`config.mk`:
```
export PLATFORM = asap7
export DESIGN_NAME = pipe_ctrl
export DESIGN_NICKNAME = d
export VERILOG_FILES = /design/src/rtl/pipe_pkg.sv /design/src/rtl/pipe_hazard_cmp.sv /design/src/rtl/pipe_ctrl.sv
export SDC_FILE = /design/constraint.sdc
export NUM_CORES = 1
export LEC_CHECK = 0
export ABC_AREA = 1
export BUFFER_PORTS_ARGS = -buffer_cell BUFx2_ASAP7_75t_R
export CAP_MARGIN = 10
export CELL_PAD_IN_SITES_DETAIL_PLACEMENT = 1
export CELL_PAD_IN_SITES_GLOBAL_PLACEMENT = 2
export CORE_UTILIZATION = 34
export CORNER = TC
export CTS_BUF_LIST = BUFx16f_ASAP7_75t_R
export CTS_CLUSTER_DIAMETER = 30
export DETAILED_ROUTE_END_ITERATION = 10
export GPL_TIMING_DRIVEN = 0
export PLACE_DENSITY_LB_ADDON = 0.1
export SLEW_MARGIN = 20
export SYNTH_ARGS = -nofsm -noshare
export SYNTH_HDL_FRONTEND = slang
export SYNTH_SLANG_ARGS = --single-unit
```
`constraint.sdc`:
```
# times in ps, capacitances in fF
create_clock -name clk -period 335 [get_ports clk]
set_input_delay 50.25 -clock clk [delete_from_list [all_inputs] [get_ports clk]]
set_output_delay 50.25 -clock clk [all_outputs]
set_load 0.5 [all_outputs]
```
`src/rtl/pipe_pkg.sv`:
```
// rtl/pipe_pkg.sv - shared types and defaults for the pipeline sequencing controller
// Contents: FSM state encoding, default widths, scoreboard-entry struct.
package pipe_pkg;

    localparam int REG_W_DEF = 6;
    localparam int MC_W_DEF  = 3;

    // Scoreboard addresses are stored at a fixed width so the entry struct
    // does not depend on the REG_W parameter of any one instance.
    localparam int SB_ADDR_W = 16;

    typedef enum logic [1:0] {
        ST_RUN   = 2'd0,
        ST_STALL = 2'd1,
        ST_MULTI = 2'd2,
        ST_FLUSH = 2'd3
    } pipe_state_t;

    typedef struct packed {
        logic                 vld;
        logic                 wr;
        logic [SB_ADDR_W-1:0] addr;
    } sb_entry_t;

    localparam sb_entry_t SB_EMPTY = '{vld: 1'b0, wr: 1'b0, addr: '0};

endpackage

```
`src/rtl/pipe_hazard_cmp.sv`:
```
// rtl/pipe_hazard_cmp.sv - RAW compare of the operand-stage instruction against one scoreboard entry
// Ports: op_valid/op_rd_a/op_rd_b/op_a/op_b - operand-stage reads
//        entry - scoreboard entry (vld, wr, addr)
//        hit_a/hit_b - operand A/B reads the entry's destination
module pipe_hazard_cmp
    import pipe_pkg::*;
#(
    parameter int REG_W = REG_W_DEF
) (
    input  logic             op_valid,
    input  logic             op_rd_a,
    input  logic             op_rd_b,
    input  logic [REG_W-1:0] op_a,
    input  logic [REG_W-1:0] op_b,
    input  sb_entry_t        entry,
    output logic             hit_a,
    output logic             hit_b
);

    logic live;

    // Only a valid entry that actually writes a register can conflict.
    // Address 0 is compared like any other register.
    assign live  = op_valid & entry.vld & entry.wr;
    assign hit_a = live & op_rd_a & (SB_ADDR_W'(op_a) == entry.addr);
    assign hit_b = live & op_rd_b & (SB_ADDR_W'(op_b) == entry.addr);

endmodule

```
`src/rtl/pipe_ctrl.sv`:
```
// rtl/pipe_ctrl.sv - pipeline advance arbiter: RAW stalls, multi-cycle execute, branch flush
// Build option: PIPE_CTRL_FWD_EN enables writeback forwarding (fwd_a/fwd_b).
// Ports: clk/reset - core clock, synchronous active-high reset
//        op_* - operand-stage instruction (valid, reads, addresses, write, multi-cycle latency)
//        ex_branch_taken - branch in execute resolved taken
//        fetch_en/opr_en/ex_en - stage-register load enables
//        ex_bubble - load NOP into execute; flush - clear fetch and operand registers
//        fwd_a/fwd_b - take operand from writeback; state - current FSM state
module pipe_ctrl
    import pipe_pkg::*;
#(
    parameter int REG_W = REG_W_DEF,
    parameter int MC_W  = MC_W_DEF
) (
    input  logic             clk,
    input  logic             reset,
    input  logic             op_valid,
    input  logic             op_rd_a,
    input  logic             op_rd_b,
    input  logic [REG_W-1:0] op_a,
    input  logic [REG_W-1:0] op_b,
    input  logic             op_wr,
    input  logic [REG_W-1:0] op_c,
    input  logic             op_mc,
    input  logic [MC_W-1:0]  op_lat,
    input  logic             ex_branch_taken,
    output logic             fetch_en,
    output logic             opr_en,
    output logic             ex_en,
    output logic             ex_bubble,
    output logic             flush,
    output logic             fwd_a,
    output logic             fwd_b,
    output logic [1:0]       state
);

    pipe_state_t     state_q;
    pipe_state_t     state_d;
    logic [MC_W-1:0] mc_cnt;
    logic [MC_W-1:0] mc_cnt_d;
    sb_entry_t       ex_q;
    sb_entry_t       wb_q;

    logic op_live;
    logic ex_hit_a;
    logic ex_hit_b;
    logic wb_hit_a;
    logic wb_hit_b;
    logic raw_stall;
    logic mc_start;

    // The operand stage holds wrong-path contents during the FLUSH cycle.
    assign op_live = op_valid & (state_q != ST_FLUSH);

    pipe_hazard_cmp #(.REG_W(REG_W)) u_cmp_ex (
        .op_valid (op_live),
        .op_rd_a  (op_rd_a),
        .op_rd_b  (op_rd_b),
        .op_a     (op_a),
        .op_b     (op_b),
        .entry    (ex_q),
        .hit_a    (ex_hit_a),
        .hit_b    (ex_hit_b)
    );

    pipe_hazard_cmp #(.REG_W(REG_W)) u_cmp_wb (
        .op_valid (op_live),
        .op_rd_a  (op_rd_a),
        .op_rd_b  (op_rd_b),
        .op_a     (op_a),
        .op_b     (op_b),
        .entry    (wb_q),
        .hit_a    (wb_hit_a),
        .hit_b    (wb_hit_b)
    );

`ifdef PIPE_CTRL_FWD_EN
    // Writeback results are bypassed, so only an execute-stage producer stalls.
    assign raw_stall = ex_hit_a | ex_hit_b;
`else
    assign raw_stall = ex_hit_a | ex_hit_b | wb_hit_a | wb_hit_b;
    assign fwd_a     = 1'b0;
    assign fwd_b     = 1'b0;
`endif

    // op_lat == 0 is treated as a single-cycle op regardless of op_mc.
    assign mc_start = op_live & op_mc & (op_lat != '0);

    always_comb begin
        state_d   = state_q;
        mc_cnt_d  = mc_cnt;
        fetch_en  = 1'b1;
        opr_en    = 1'b1;
        ex_en     = 1'b1;
        ex_bubble = 1'b0;
        flush     = 1'b0;
`ifdef PIPE_CTRL_FWD_EN
        fwd_a     = 1'b0;
        fwd_b     = 1'b0;
`endif
        if (reset) begin
            fetch_en  = 1'b0;
            opr_en    = 1'b0;
            ex_bubble = 1'b1;
            flush     = 1'b1;
        end else begin
            case (state_q)
                ST_MULTI: begin
                    // Everything holds; branch resolution waits for execute to finish.
                    fetch_en = 1'b0;
                    opr_en   = 1'b0;
                    ex_en    = 1'b0;
                    if (mc_cnt <= MC_W'(1)) begin
                        mc_cnt_d = '0;
                        state_d  = ST_RUN;
                    end else begin
                        mc_cnt_d = mc_cnt - MC_W'(1);
                    end
                end
                ST_FLUSH: begin
                    ex_bubble = 1'b1;
                    state_d   = ST_RUN;
                end
                default: begin
                    if (ex_branch_taken) begin
                        opr_en    = 1'b0;
                        ex_bubble = 1'b1;
                        flush     = 1'b1;
                        state_d   = ST_FLUSH;
                    end else if (raw_stall) begin
                        fetch_en  = 1'b0;
                        opr_en    = 1'b0;
                        ex_bubble = 1'b1;
                        state_d   = ST_STALL;
                    end else begin
                        // MULTI is entered only when the op actually loads into execute.
                        if (mc_start) begin
                            mc_cnt_d = op_lat;
                            state_d  = ST_MULTI;
                        end else begin
                            state_d  = ST_RUN;
                        end
`ifdef PIPE_CTRL_FWD_EN
                        fwd_a = wb_hit_a;
                        fwd_b = wb_hit_b;
`endif
                    end
                end
            endcase
        end
    end

    always_ff @(posedge clk) begin
        if (reset) begin
            state_q <= ST_RUN;
            mc_cnt  <= '0;
            ex_q    <= SB_EMPTY;
            wb_q    <= SB_EMPTY;
        end else begin
            state_q <= state_d;
            mc_cnt  <= mc_cnt_d;
            if (ex_en) begin
                wb_q <= ex_q;
                if (ex_bubble) begin
                    ex_q <= SB_EMPTY;
                end else begin
                    ex_q <= '{vld: op_live, wr: op_wr, addr: SB_ADDR_W'(op_c)};
                end
            end else begin
                // Execute is held, so nothing retires into writeback this cycle.
                wb_q <= SB_EMPTY;
            end
        end
    end

    assign state = state_q;

endmodule

```
### After elaboration in Yosys (flattened, before gate mapping)

Index checks and enable logic that the tools add are counted.

| storage, ports and cells | value |
|---|---|
| register bits | 41 |
| latch bits | 0 |
| memory bits (writable) | 0 |
| ROM bits | 0 |
| output and inout port bits | 9 |
| word-level logic and storage cells | 72 |
| memories kept | 0 |

| cells by class | value |
|---|---|
| add/sub/neg operators | 1 |
| multipliers | 0 |
| divide/modulo/power cells | 0 |
| magnitude comparators | 1 |
| equality and inequality tests | 10 |
| shifts and indexed selects | 0 |
| muxes and demuxes | 27 |
| bitwise logic cells | 20 |
| reductions and logical operators | 5 |

Operator list:

| operator | number |
|---|---|
| $eq 6x16->1 | 4 |
| $mux 18 | 1 |
| $and 1x1->1 | 15 |
| $mux 1 | 13 |
| $mux 3 | 4 |
| $mux 2 | 4 |
| $pmux 1 s2 | 3 |
| $pmux 3 s2 | 1 |
| $eq 2x2->1 const B | 2 |
| $ne 2x1->1 const B | 2 |
| $ne 2x2->1 const B | 2 |
| $pmux 2 s2 | 1 |
| $reduce_and 4->1 | 1 |
| $reduce_or 2->1 | 2 |
| $le 3x1->1 const B | 1 |
| $or 1x1->1 | 3 |
| $reduce_bool 3->1 | 1 |
| $sub 3x1->3 const B | 1 |
| $not 1->1 | 2 |
| $reduce_bool 2->1 | 1 |

### Depth between registers and ports, before layout

Gate-level depths: netlist (run 1).

| depth | value |
|---|---|
| word-level depth | 14 |
| gate-level depth with buffers | 10 |
| depth with buffers taken out | 9 |

### Cells and area by module

From an unflattened synthesis (run 1), not the netlist that was laid out.

| unflattened totals | value |
|---|---|
| cell total of the unflattened synthesis | 211 |
| area total of the unflattened synthesis | 24.990 um^2 |

Modules (own cells, without submodules):

| module | times used | cells each | area each (um^2) | sequential area each (um^2) |
|---|---|---|---|---|
| pipe_ctrl | 1 | 125 | 15.513 | 6.124 |
| pipe_hazard_cmp | 2 | 43 | 4.738 | 0.000 |

### Least setup slack after synthesis (run 1)

OpenSTA, ideal clock, no wires.

| path | value |
|---|---|
| path kind | register to output |
| from | register state_q[0] (netlist: state[0]) |
| to | output port opr_en |
| arrival | 258.1 ps |
| data required time | 284.8 ps |
| slack | 26.6 ps |
| stages on the path, launching flop included | 10 |
| cell sequence | DFFHQNx1 BUFx6f OAI21x1 NOR2x1 NAND2x1 NOR2x1 OAI21x1 AND3x2 OAI21x1 INVx2 |

| between the ends | value |
|---|---|
| word-level cells in the longest chain between the ends | 13 |
| elaborated cells on any way between the ends | 23 |

Ends and longest elaborated chain:

| what | RTL line | source |
|---|---|---|
| start, declared | pipe_ctrl.sv:37 | `pipe_state_t state_q;` |
| start signal, assigned | pipe_ctrl.sv:160 | `state_q <= state_d;` |
| $ne 2x2->1 | pipe_ctrl.sv:53 | `assign op_live = op_valid & (state_q != ST_FLUSH);` |
| $and 1x1->1 | pipe_ctrl.sv:53 |  |
| $and 1x1->1 (2 in series) | pipe_hazard_cmp.sv:24 | `assign live = op_valid & entry.vld & entry.wr;` |
| $and 1x1->1, on equally long branches (2 in series) | pipe_hazard_cmp.sv:25, pipe_hazard_cmp.sv:26 |  |
| $or 1x1->1 (3 in series) | pipe_ctrl.sv:81 | `assign raw_stall = ex_hit_a \| ex_hit_b \| wb_hit_a \| wb_hit_b;` |
| $mux 1 | pipe_ctrl.sv:130 | `end else if (raw_stall) begin` |
| $mux 1 | pipe_ctrl.sv:125 | `if (ex_branch_taken) begin` |
| $pmux 1 s2 (*) | pipe_ctrl.sv:107 | `case (state_q)` |
| $mux 1 (*) | pipe_ctrl.sv:101 | `if (reset) begin` |
| end, declared | pipe_ctrl.sv:28 | `output logic opr_en,` |

Mark *: on every way between the ends. The rest lies on a longest branch, timed or not.

### Worst setup path after layout (run 1)

Ends and elaborated chain as after synthesis.

==> results of run 1 <==
[power by group]
group / internal [mW] / switching [mW]
Sequential: 0.0817 / 0.00497
Combinational: 0.0288 / 0.0279
Clock: 0.0626 / 0.0285
Total: 0.173 / 0.0614
[how the worst max path moves through the flow]
stage	start	endpoint	slack [ps]	cells past startpoint
CTS	state[0]$_SDFFE_PP0P_	opr_en	-9	10
floorplan	state[0]$_SDFFE_PP0P_	opr_en	27	9
finish	state[0]$_SDFFE_PP0P_	opr_en	-6	10
detailed placement	state[0]$_SDFFE_PP0P_	opr_en	-24	10
global route	state[0]$_SDFFE_PP0P_	opr_en	-18	10
global placement	state[0]$_SDFFE_PP0P_	opr_en	-21	10
[layout by cell type, fill, tap and decap left out, drive strengths merged]
| cell type | netlist | layout |
|---|---|---|
| AND2 | 3 | 3 |
| AND3 | 4 | 4 |
| AO21 | 2 | 2 |
| AOI21 | 4 | 4 |
| AOI211 | 1 | 1 |
| BUF | 4 | 50 |
| DFFHQN | 21 | 21 |
| INV | 13 | 14 |
| NAND2 | 13 | 13 |
| NAND3 | 1 | 1 |
| NOR2 | 32 | 32 |
| OA21 | 3 | 3 |
| OA22 | 1 | 1 |
| OAI21 | 15 | 15 |
| OAI22 | 8 | 8 |
| OR2 | 2 | 2 |
| OR3 | 1 | 1 |
| TIELO | 1 | 2 |
| XNOR2 | 24 | 24 |
[final cells by class]
class / instances / area, um^2 / share of cell area
Multi-Input combinational cell: 114 / 13.1 / 0.500
Sequential cell: 21 / 6.12 / 0.233
Timing Repair Buffer: 43 / 3.30 / 0.126
Tap cell: 56 / 1.63 / 0.0623
Clock buffer: 3 / 0.962 / 0.0367
Inverter: 13 / 0.598 / 0.0228
Buffer: 4 / 0.365 / 0.0139
Tie cell: 2 / 0.0875 / 0.00334
Clock inverter: 1 / 0.0437 / 0.00167
[critical path, stage by stage (launching register included)]
cell and delay (ps):
DFFHQNx1 51, BUFx6f 23, OAI21x1 21, NOR2x1 25, NAND2x1 17, NOR2x1 15, OAI21x1 23, AND3x4 35
OAI21x1 15, INVx2 10, BUFx3 16
[cell families after synthesis]
family,share of synthesized area
compound gates,0.208
xor+xnor,0.191
flops,0.304
buf+inv,0.0478
other cells,0.00217
simple gates,0.247
[state kept, by name, indices dropped and copies added (netlist names)]
signal / count
state: 2
ex_q: 8
wb_q: 8
mc_cnt: 3
[through the flow]
stage | power (mW) | cells | worst slack, ps | area, um^2
after floorplan | 0.129 | 154 | 26.6 | 20.2
after global placement | 0.143 | 245 | -21.2 | 24.4
after detailed placement | 0.143 | 245 | -24.1 | 24.4
after CTS | 0.236 | 256 | -8.96 | 26.1
after global routing | 0.240 | 257 | -17.9 | 26.2
final | 0.234 | 257 | -5.77 | 26.2
[routing by layer]
metal / vias to the layer above / global-route usage / share of wire / wire length, um
M1: 584 / - / - / -
M2: 747 / 0.114 / 0.42 / 175
M3: 53 / 0.115 / 0.48 / 199
M4: 21 / 0.0186 / 0.056 / 23
M5: 0 / 0.0193 / 0.036 / 15
M6: 0 / 0 / 0 / 0
M7: - / 0 / 0 / 0
[what timing repair did]
item / in CTS / in global routing
pin swaps: 10 / 8
setup endpoints to repair: 3 / 3
setup buffers: 7 / 1
gates resized for setup: 4 / 0
==> results by group, run 1 <==
CTS
  • Worst-skew pair later-pin latency: 36 ps
  • Clock buffer depth: 2
  • Root Buffer: BUFx16f
  • Clock Sinks: 21
  • Total CTS buffers: 3
  • CTS Hold Bufs: 0
  • H-Tree Depth: 1
  • Clock transition at the registers of the reported paths: 10 ps
  • CTS tree: built

Logic synthesis
  • Yosys reg bits: 21
  • Sequential fraction of the synthesis area: 0.304
  • Asr flop ratio synth: 0
  • Yosys warns: 1
  • Yosys top cell area share: 0.304
  • Yosys top cell by area: DFFHQNx1
  • Synth cell count leaders: 32 x NOR2x1, 24 x XNOR2x2, 21 x DFFHQNx1
  • Top_reg_cell synth: DFFHQNx1
  • Area contributors post-synth: DFFHQNx1 30%, XNOR2x2 19%, NOR2x1 14%
  • Syn Inst Count: 153
  • Mapped cell area: 20.2 um^2
  • Most frequent cell after synthesis: NOR2x1
  • Mapped Avg Cell Area: 0.132 um^2
  • Synth unique cells: 22

Global route
  • Total grt overflow: 0
  • First-pass GRT wire length: 672 um
  • Total GRT Usage: 0.0552
  • Largest net degree at the start of global routing: 12
  • Number of global-route vias before repair: 1,452

Placed design
  • Port Buf Inserts: 35
  • Dpl hpwl: 343 um
  • GPL Wtd Cong: 0.528

Detailed routing
  • Antenna viol nets, final: 0
  • Via count: 1,405
  • Final wirelength: 413 um
  • DR vias/cell: 5.47
  • Routed length per instance: 1.61 um
  • DRC viols: 0
  • 1st-pass router iterations: 3
  • DR iter-0 viols: 4

Worst setup path
  • FF-to-FF Start: ex_q[3]$_SDFFE_PP0P_
  • Worst R2R Setup Slack: 31 ps
  • Worst Setup End Kind: output port
  • Worst setup SP type: flip-flop
  • Critical Path RT: 285 ps
  • R2r worst-path depth: 11
  • R2r endpoint: mc_cnt[0]$_SDFFE_PP0P_
  • CP arrival: 291 ps
  • CP max FO: 4
  • Setup CP Type: flip-flop to output port

Worst hold path
  • Min-delay src: reset
  • Hold EP: state[1]$_SDFFE_PP0P_
  • HP Class: primary input to flip-flop
  • Hold Path Cell Cnt: 2

Power
  • Leakage: 20.6 nW
  • Power density cells: 8940 nW/um^2
  • Worst vdd ir: 2.39 mV

Floorplan
  • Chip height: 9.70 um
  • Initial Util: 0.348
  • Core Region: 58.0 um^2
  • IO Count: 38
  • Die Footprint: 94.1 um^2
  • Die W: 9.70 um
  • Row Count: 28

STA
  • Slew headroom: 0.649
  • Peak Freq: 2.93 GHz
  • Slew @ Worst Pin: 112 ps
  • Final WS setup: -5.77 ps
  • RSZ-0062 raised after global routing: true
  • Fin. Hold Viols: 0
  • Post-layout minimum cycle time: 341 ps
  • Setup tns final: -8.08 ps
  • Max-slew violation count: 0
  • Clock Skews: 1.46 ps
  • Worst-case hold slack: 28.2 ps
  • Finish-stage setup viols: 3
  • Tcrit/Tclk final: 1.02

Status
  • Failing checks: negative setup slack
  • Outcome: finished with violations

Final layout
  • # fillers: 391
  • ANT cells: 0
  • Final #Nets: 231
  • Share of cells above drive strength 1: 0.428
  • Layout area overhead: 30.2%
  • Fin util: 0.452

Job
  • Max-cap violation count: 0
Power figures use the tool's default switching activity.
==> run 2: changes to the inputs <==
Settings changed: ABC_AREA 1 to default, CORE_UTILIZATION 34 to 33.
==> run 2 against run 1 <==
  * The run still ends with negative setup slack unresolved
  * Combinational power fell by 16%
  * Clock skew rose by 0.17 ps
  * Register-to-register slack got worse by 26 ps
  * Non-clock buffer count rose by 1
  * Core utilization fell by 0.43 points
  * Final area fell by 7.2%
  * Wire length rose by 1.2%
  * Clock-buffer cell count did not move
  * Critical path type unchanged
==> results by group, run 2 <==
STA
  • Peak Freq: 2.65 GHz
  • Fin. Hold Viols: 0
  • Max-slew violation count: 0
  • Slew headroom: 0.767
  • Finish-stage setup viols: 3
  • RSZ-0062 raised after global routing: true
  • Slew @ Worst Pin: 74.4 ps
  • Clock Skews: 1.64 ps
  • Final WS setup: -42.6 ps
  • Tcrit/Tclk final: 1.13
  • Post-layout minimum cycle time: 378 ps

Worst setup path
  • R2r worst-path depth: 9
  • CP max FO: 3
  • Buf+Inv Stages, Crit Path: 1
  • Slowest stage delay, CP: 60 ps
  • Worst setup SP type: flip-flop
  • Setup CP Type: flip-flop to output port
  • FF-to-FF Start: wb_q[2]$_SDFF_PP0_
  • Crit path depth: 8
  • Delay-heaviest family, CP: simple AND/OR/NAND/NOR gates
  • CP arrival: 327 ps
  • CP cell instances: XNOR2x2 > OR5x1 > OR5x1 > AOI21x1 > OR2x2 > OR3x1 > AO21x1 > BUFx3
  • Worst R2R Setup Slack: 5 ps
  • R2r endpoint: mc_cnt[1]$_SDFFE_PP0P_
  • Critical Path RT: 285 ps
  • Worst Setup End Kind: output port
  • Critical Path Slowest Stage Cell: DFFHQNx1
  • CP startpoint: wb_q[2]$_SDFF_PP0_
  • Worst setup endpoint: ex_bubble
  • Most used cell, CP: OR5x1

Final layout
  • Final #Nets: 217
  • Share of cells above drive strength 1: 0.449
  • Cell area after layout: 24.3 um^2
  • Commonest non-fill, non-tap cell in the layout: BUFx2
  • Layout area overhead: 31.4%
  • Leading registers by flop count: ex_q x8, wb_q x8, mc_cnt x3
  • Commonest non-fill, non-tap cells in the layout: 38 x BUFx2, 21 x DFFHQNx1, 19 x INVx1, 18 x XNOR2x2, 13 x AND3x1
  • ANT cells: 0
  • Post-Layout Cell Count: 241

Floorplan
  • Core Region: 54.3 um^2
  • Row Count: 27
  • Die Footprint: 90.1 um^2
  • IO Count: 38
  • Die W: 9.49 um
  • Chip height: 9.49 um
  • Initial Util: 0.341

Detailed routing
  • Antenna viol nets, final: 0
  • Wire length on M3: 203 um
  • 1st-pass router iterations: 3
  • DRC viols: 0
  • M2 WL: 165 um
  • DR vias/cell: 5.86
  • Via count: 1,413
  • DR iter-0 viols: 35
  • Final wirelength: 418 um
  • M4 wire len: 20 um
  • Routed length per instance: 1.73 um

Power
  • Leakage: 20.3 nW
  • Overall Power: 0.224 mW
  • Power density cells: 9180 nW/um^2
  • Worst vdd ir: 2.74 mV

Logic synthesis
  • Yosys top cell by area: DFFHQNx1
  • Syn Inst Count: 141
  • Synth cell count leaders: 21 x DFFHQNx1, 18 x INVx1, 18 x XNOR2x2
  • Area contributors post-synth: DFFHQNx1 33%, XNOR2x2 16%, AND3x1 6.1%
  • Yosys reg bits: 21
  • Mapped cell area: 18.5 um^2
  • Mapped Avg Cell Area: 0.131 um^2
  • Sequential fraction of the synthesis area: 0.330
  • Top_reg_cell synth: DFFHQNx1
  • Yosys top cell area share: 0.330
  • Synth unique cells: 22
  • Yosys warns: 1
  • Asr flop ratio synth: 0
  • Most frequent cell after synthesis: DFFHQNx1

Placed design
  • Placement Cell Area: 22.7 um^2
  • Dpl hpwl: 338 um
  • Dpl cells: 231
  • Port Buf Inserts: 35
  • GPL Wtd Cong: 0.575

CTS
  • Root Buffer: BUFx16f
  • Worst-skew pair later-pin latency: 36 ps
  • CTS Hold Bufs: 0
  • CTS tree: built
  • Clock Sinks: 21
  • Clock buffer depth: 2
  • Clock transition at the registers of the reported paths: 11 ps
  • Total CTS buffers: 3
  • H-Tree Depth: 1

Global route
  • Total GRT Usage: 0.0600
  • Number of global-route vias before repair: 1,524
  • First-pass GRT wire length: 669 um
  • Total grt overflow: 0
  • Largest net degree at the start of global routing: 12

Job
  • Max-cap violation count: 0

Worst hold path
  • HP Class: primary input to flip-flop

Status
  • Outcome: finished with violations
  • Failing checks: negative setup slack
run 2: worst min-delay path by stage:
| stage | startpoint | slack, ps | depth (start not counted) | to |
|---|---|---|---|---|
| after floorplan | reset | 47 | 1 | state[1]$_SDFFE_PP0P_ |
| after global placement | ex_q[16]$_SDFFE_PP0P_ | 67 | 2 | wb_q[16]$_SDFF_PP0_ |
| after detailed placement | ex_q[16]$_SDFFE_PP0P_ | 69 | 2 | wb_q[16]$_SDFF_PP0_ |
| after CTS | reset | 35 | 2 | state[0]$_SDFFE_PP0P_ |
| after global routing | reset | 35 | 2 | state[1]$_SDFFE_PP0P_ |
| final | reset | 36 | 2 | state[0]$_SDFFE_PP0P_ |
run 2: worst reg2reg max path: cells and delay by family (launching register included):
| kind | cells | stage delay (ps) |
|---|---|---|
| buffers and inverters | 2 | 37 |
| AO/OA/AOI/OAI | 2 | 36 |
| AND/OR/NAND/NOR | 4 | 144 |
| flip-flops | 1 | 60 |
| XOR/XNOR | 1 | 40 |
run 2: logic make-up (layout without fill, tap and decap cells):
group | Yosys count | count (layout) | share of synthesized area
AND/OR/NAND/NOR | 47 | 47 | 0.245
buffers and inverters | 25 | 70 | 0.0740
XOR/XNOR | 24 | 24 | 0.212
AO/OA/AOI/OAI | 23 | 23 | 0.135
flip-flops | 21 | 21 | 0.330
other | 1 | 2 | 0.00236
run 2: routing by layer:
layer / global-route usage / share of wire / up-vias
M7: 0 / 0 / -
M6: 0 / 0 / 0
M5: 0.0288 / 0.067 / 0
M4: 0.0152 / 0.048 / 29
M3: 0.128 / 0.49 / 66
M2: 0.119 / 0.39 / 744
M1: - / - / 574
run 2: what timing repair did:
item                       CTS  global route
setup endpoints to repair    3             8
pin swaps                    8             6
setup buffers                6             1
resized for setup            5             2
run 2: layout make-up:
class	count	area [um^2]
tap	54	1.57
clock inverter	1	0.0437
buffer	7	0.583
sequential	21	6.12
multi-input combinational	94	11.0
clock buffer	3	0.962
tie	2	0.0875
inverter	18	0.787
timing repair buffer	41	3.18
fill	357	30.0
run 2: power by group:
group	internal (mW)	switching, mW
clock network	0.0626	0.0279
logic	0.0277	0.0200
registers	0.0812	0.00412
run 2: per-stage QoR:
stage          worst slack (ps)  hold slack [ps]   util  TNS [ps]
2_1_floorplan              6.63             47.5      -         0
3_3_place_gp              -37.8             66.9  0.418     -64.0
3_5_place_dp              -40.1             69.5  0.418     -72.1
4_1_cts                   -43.5             35.4  0.448      -124
5_1_grt                   -51.0             35.4  0.448      -148
6_report                  -42.6             35.6  0.448      -120
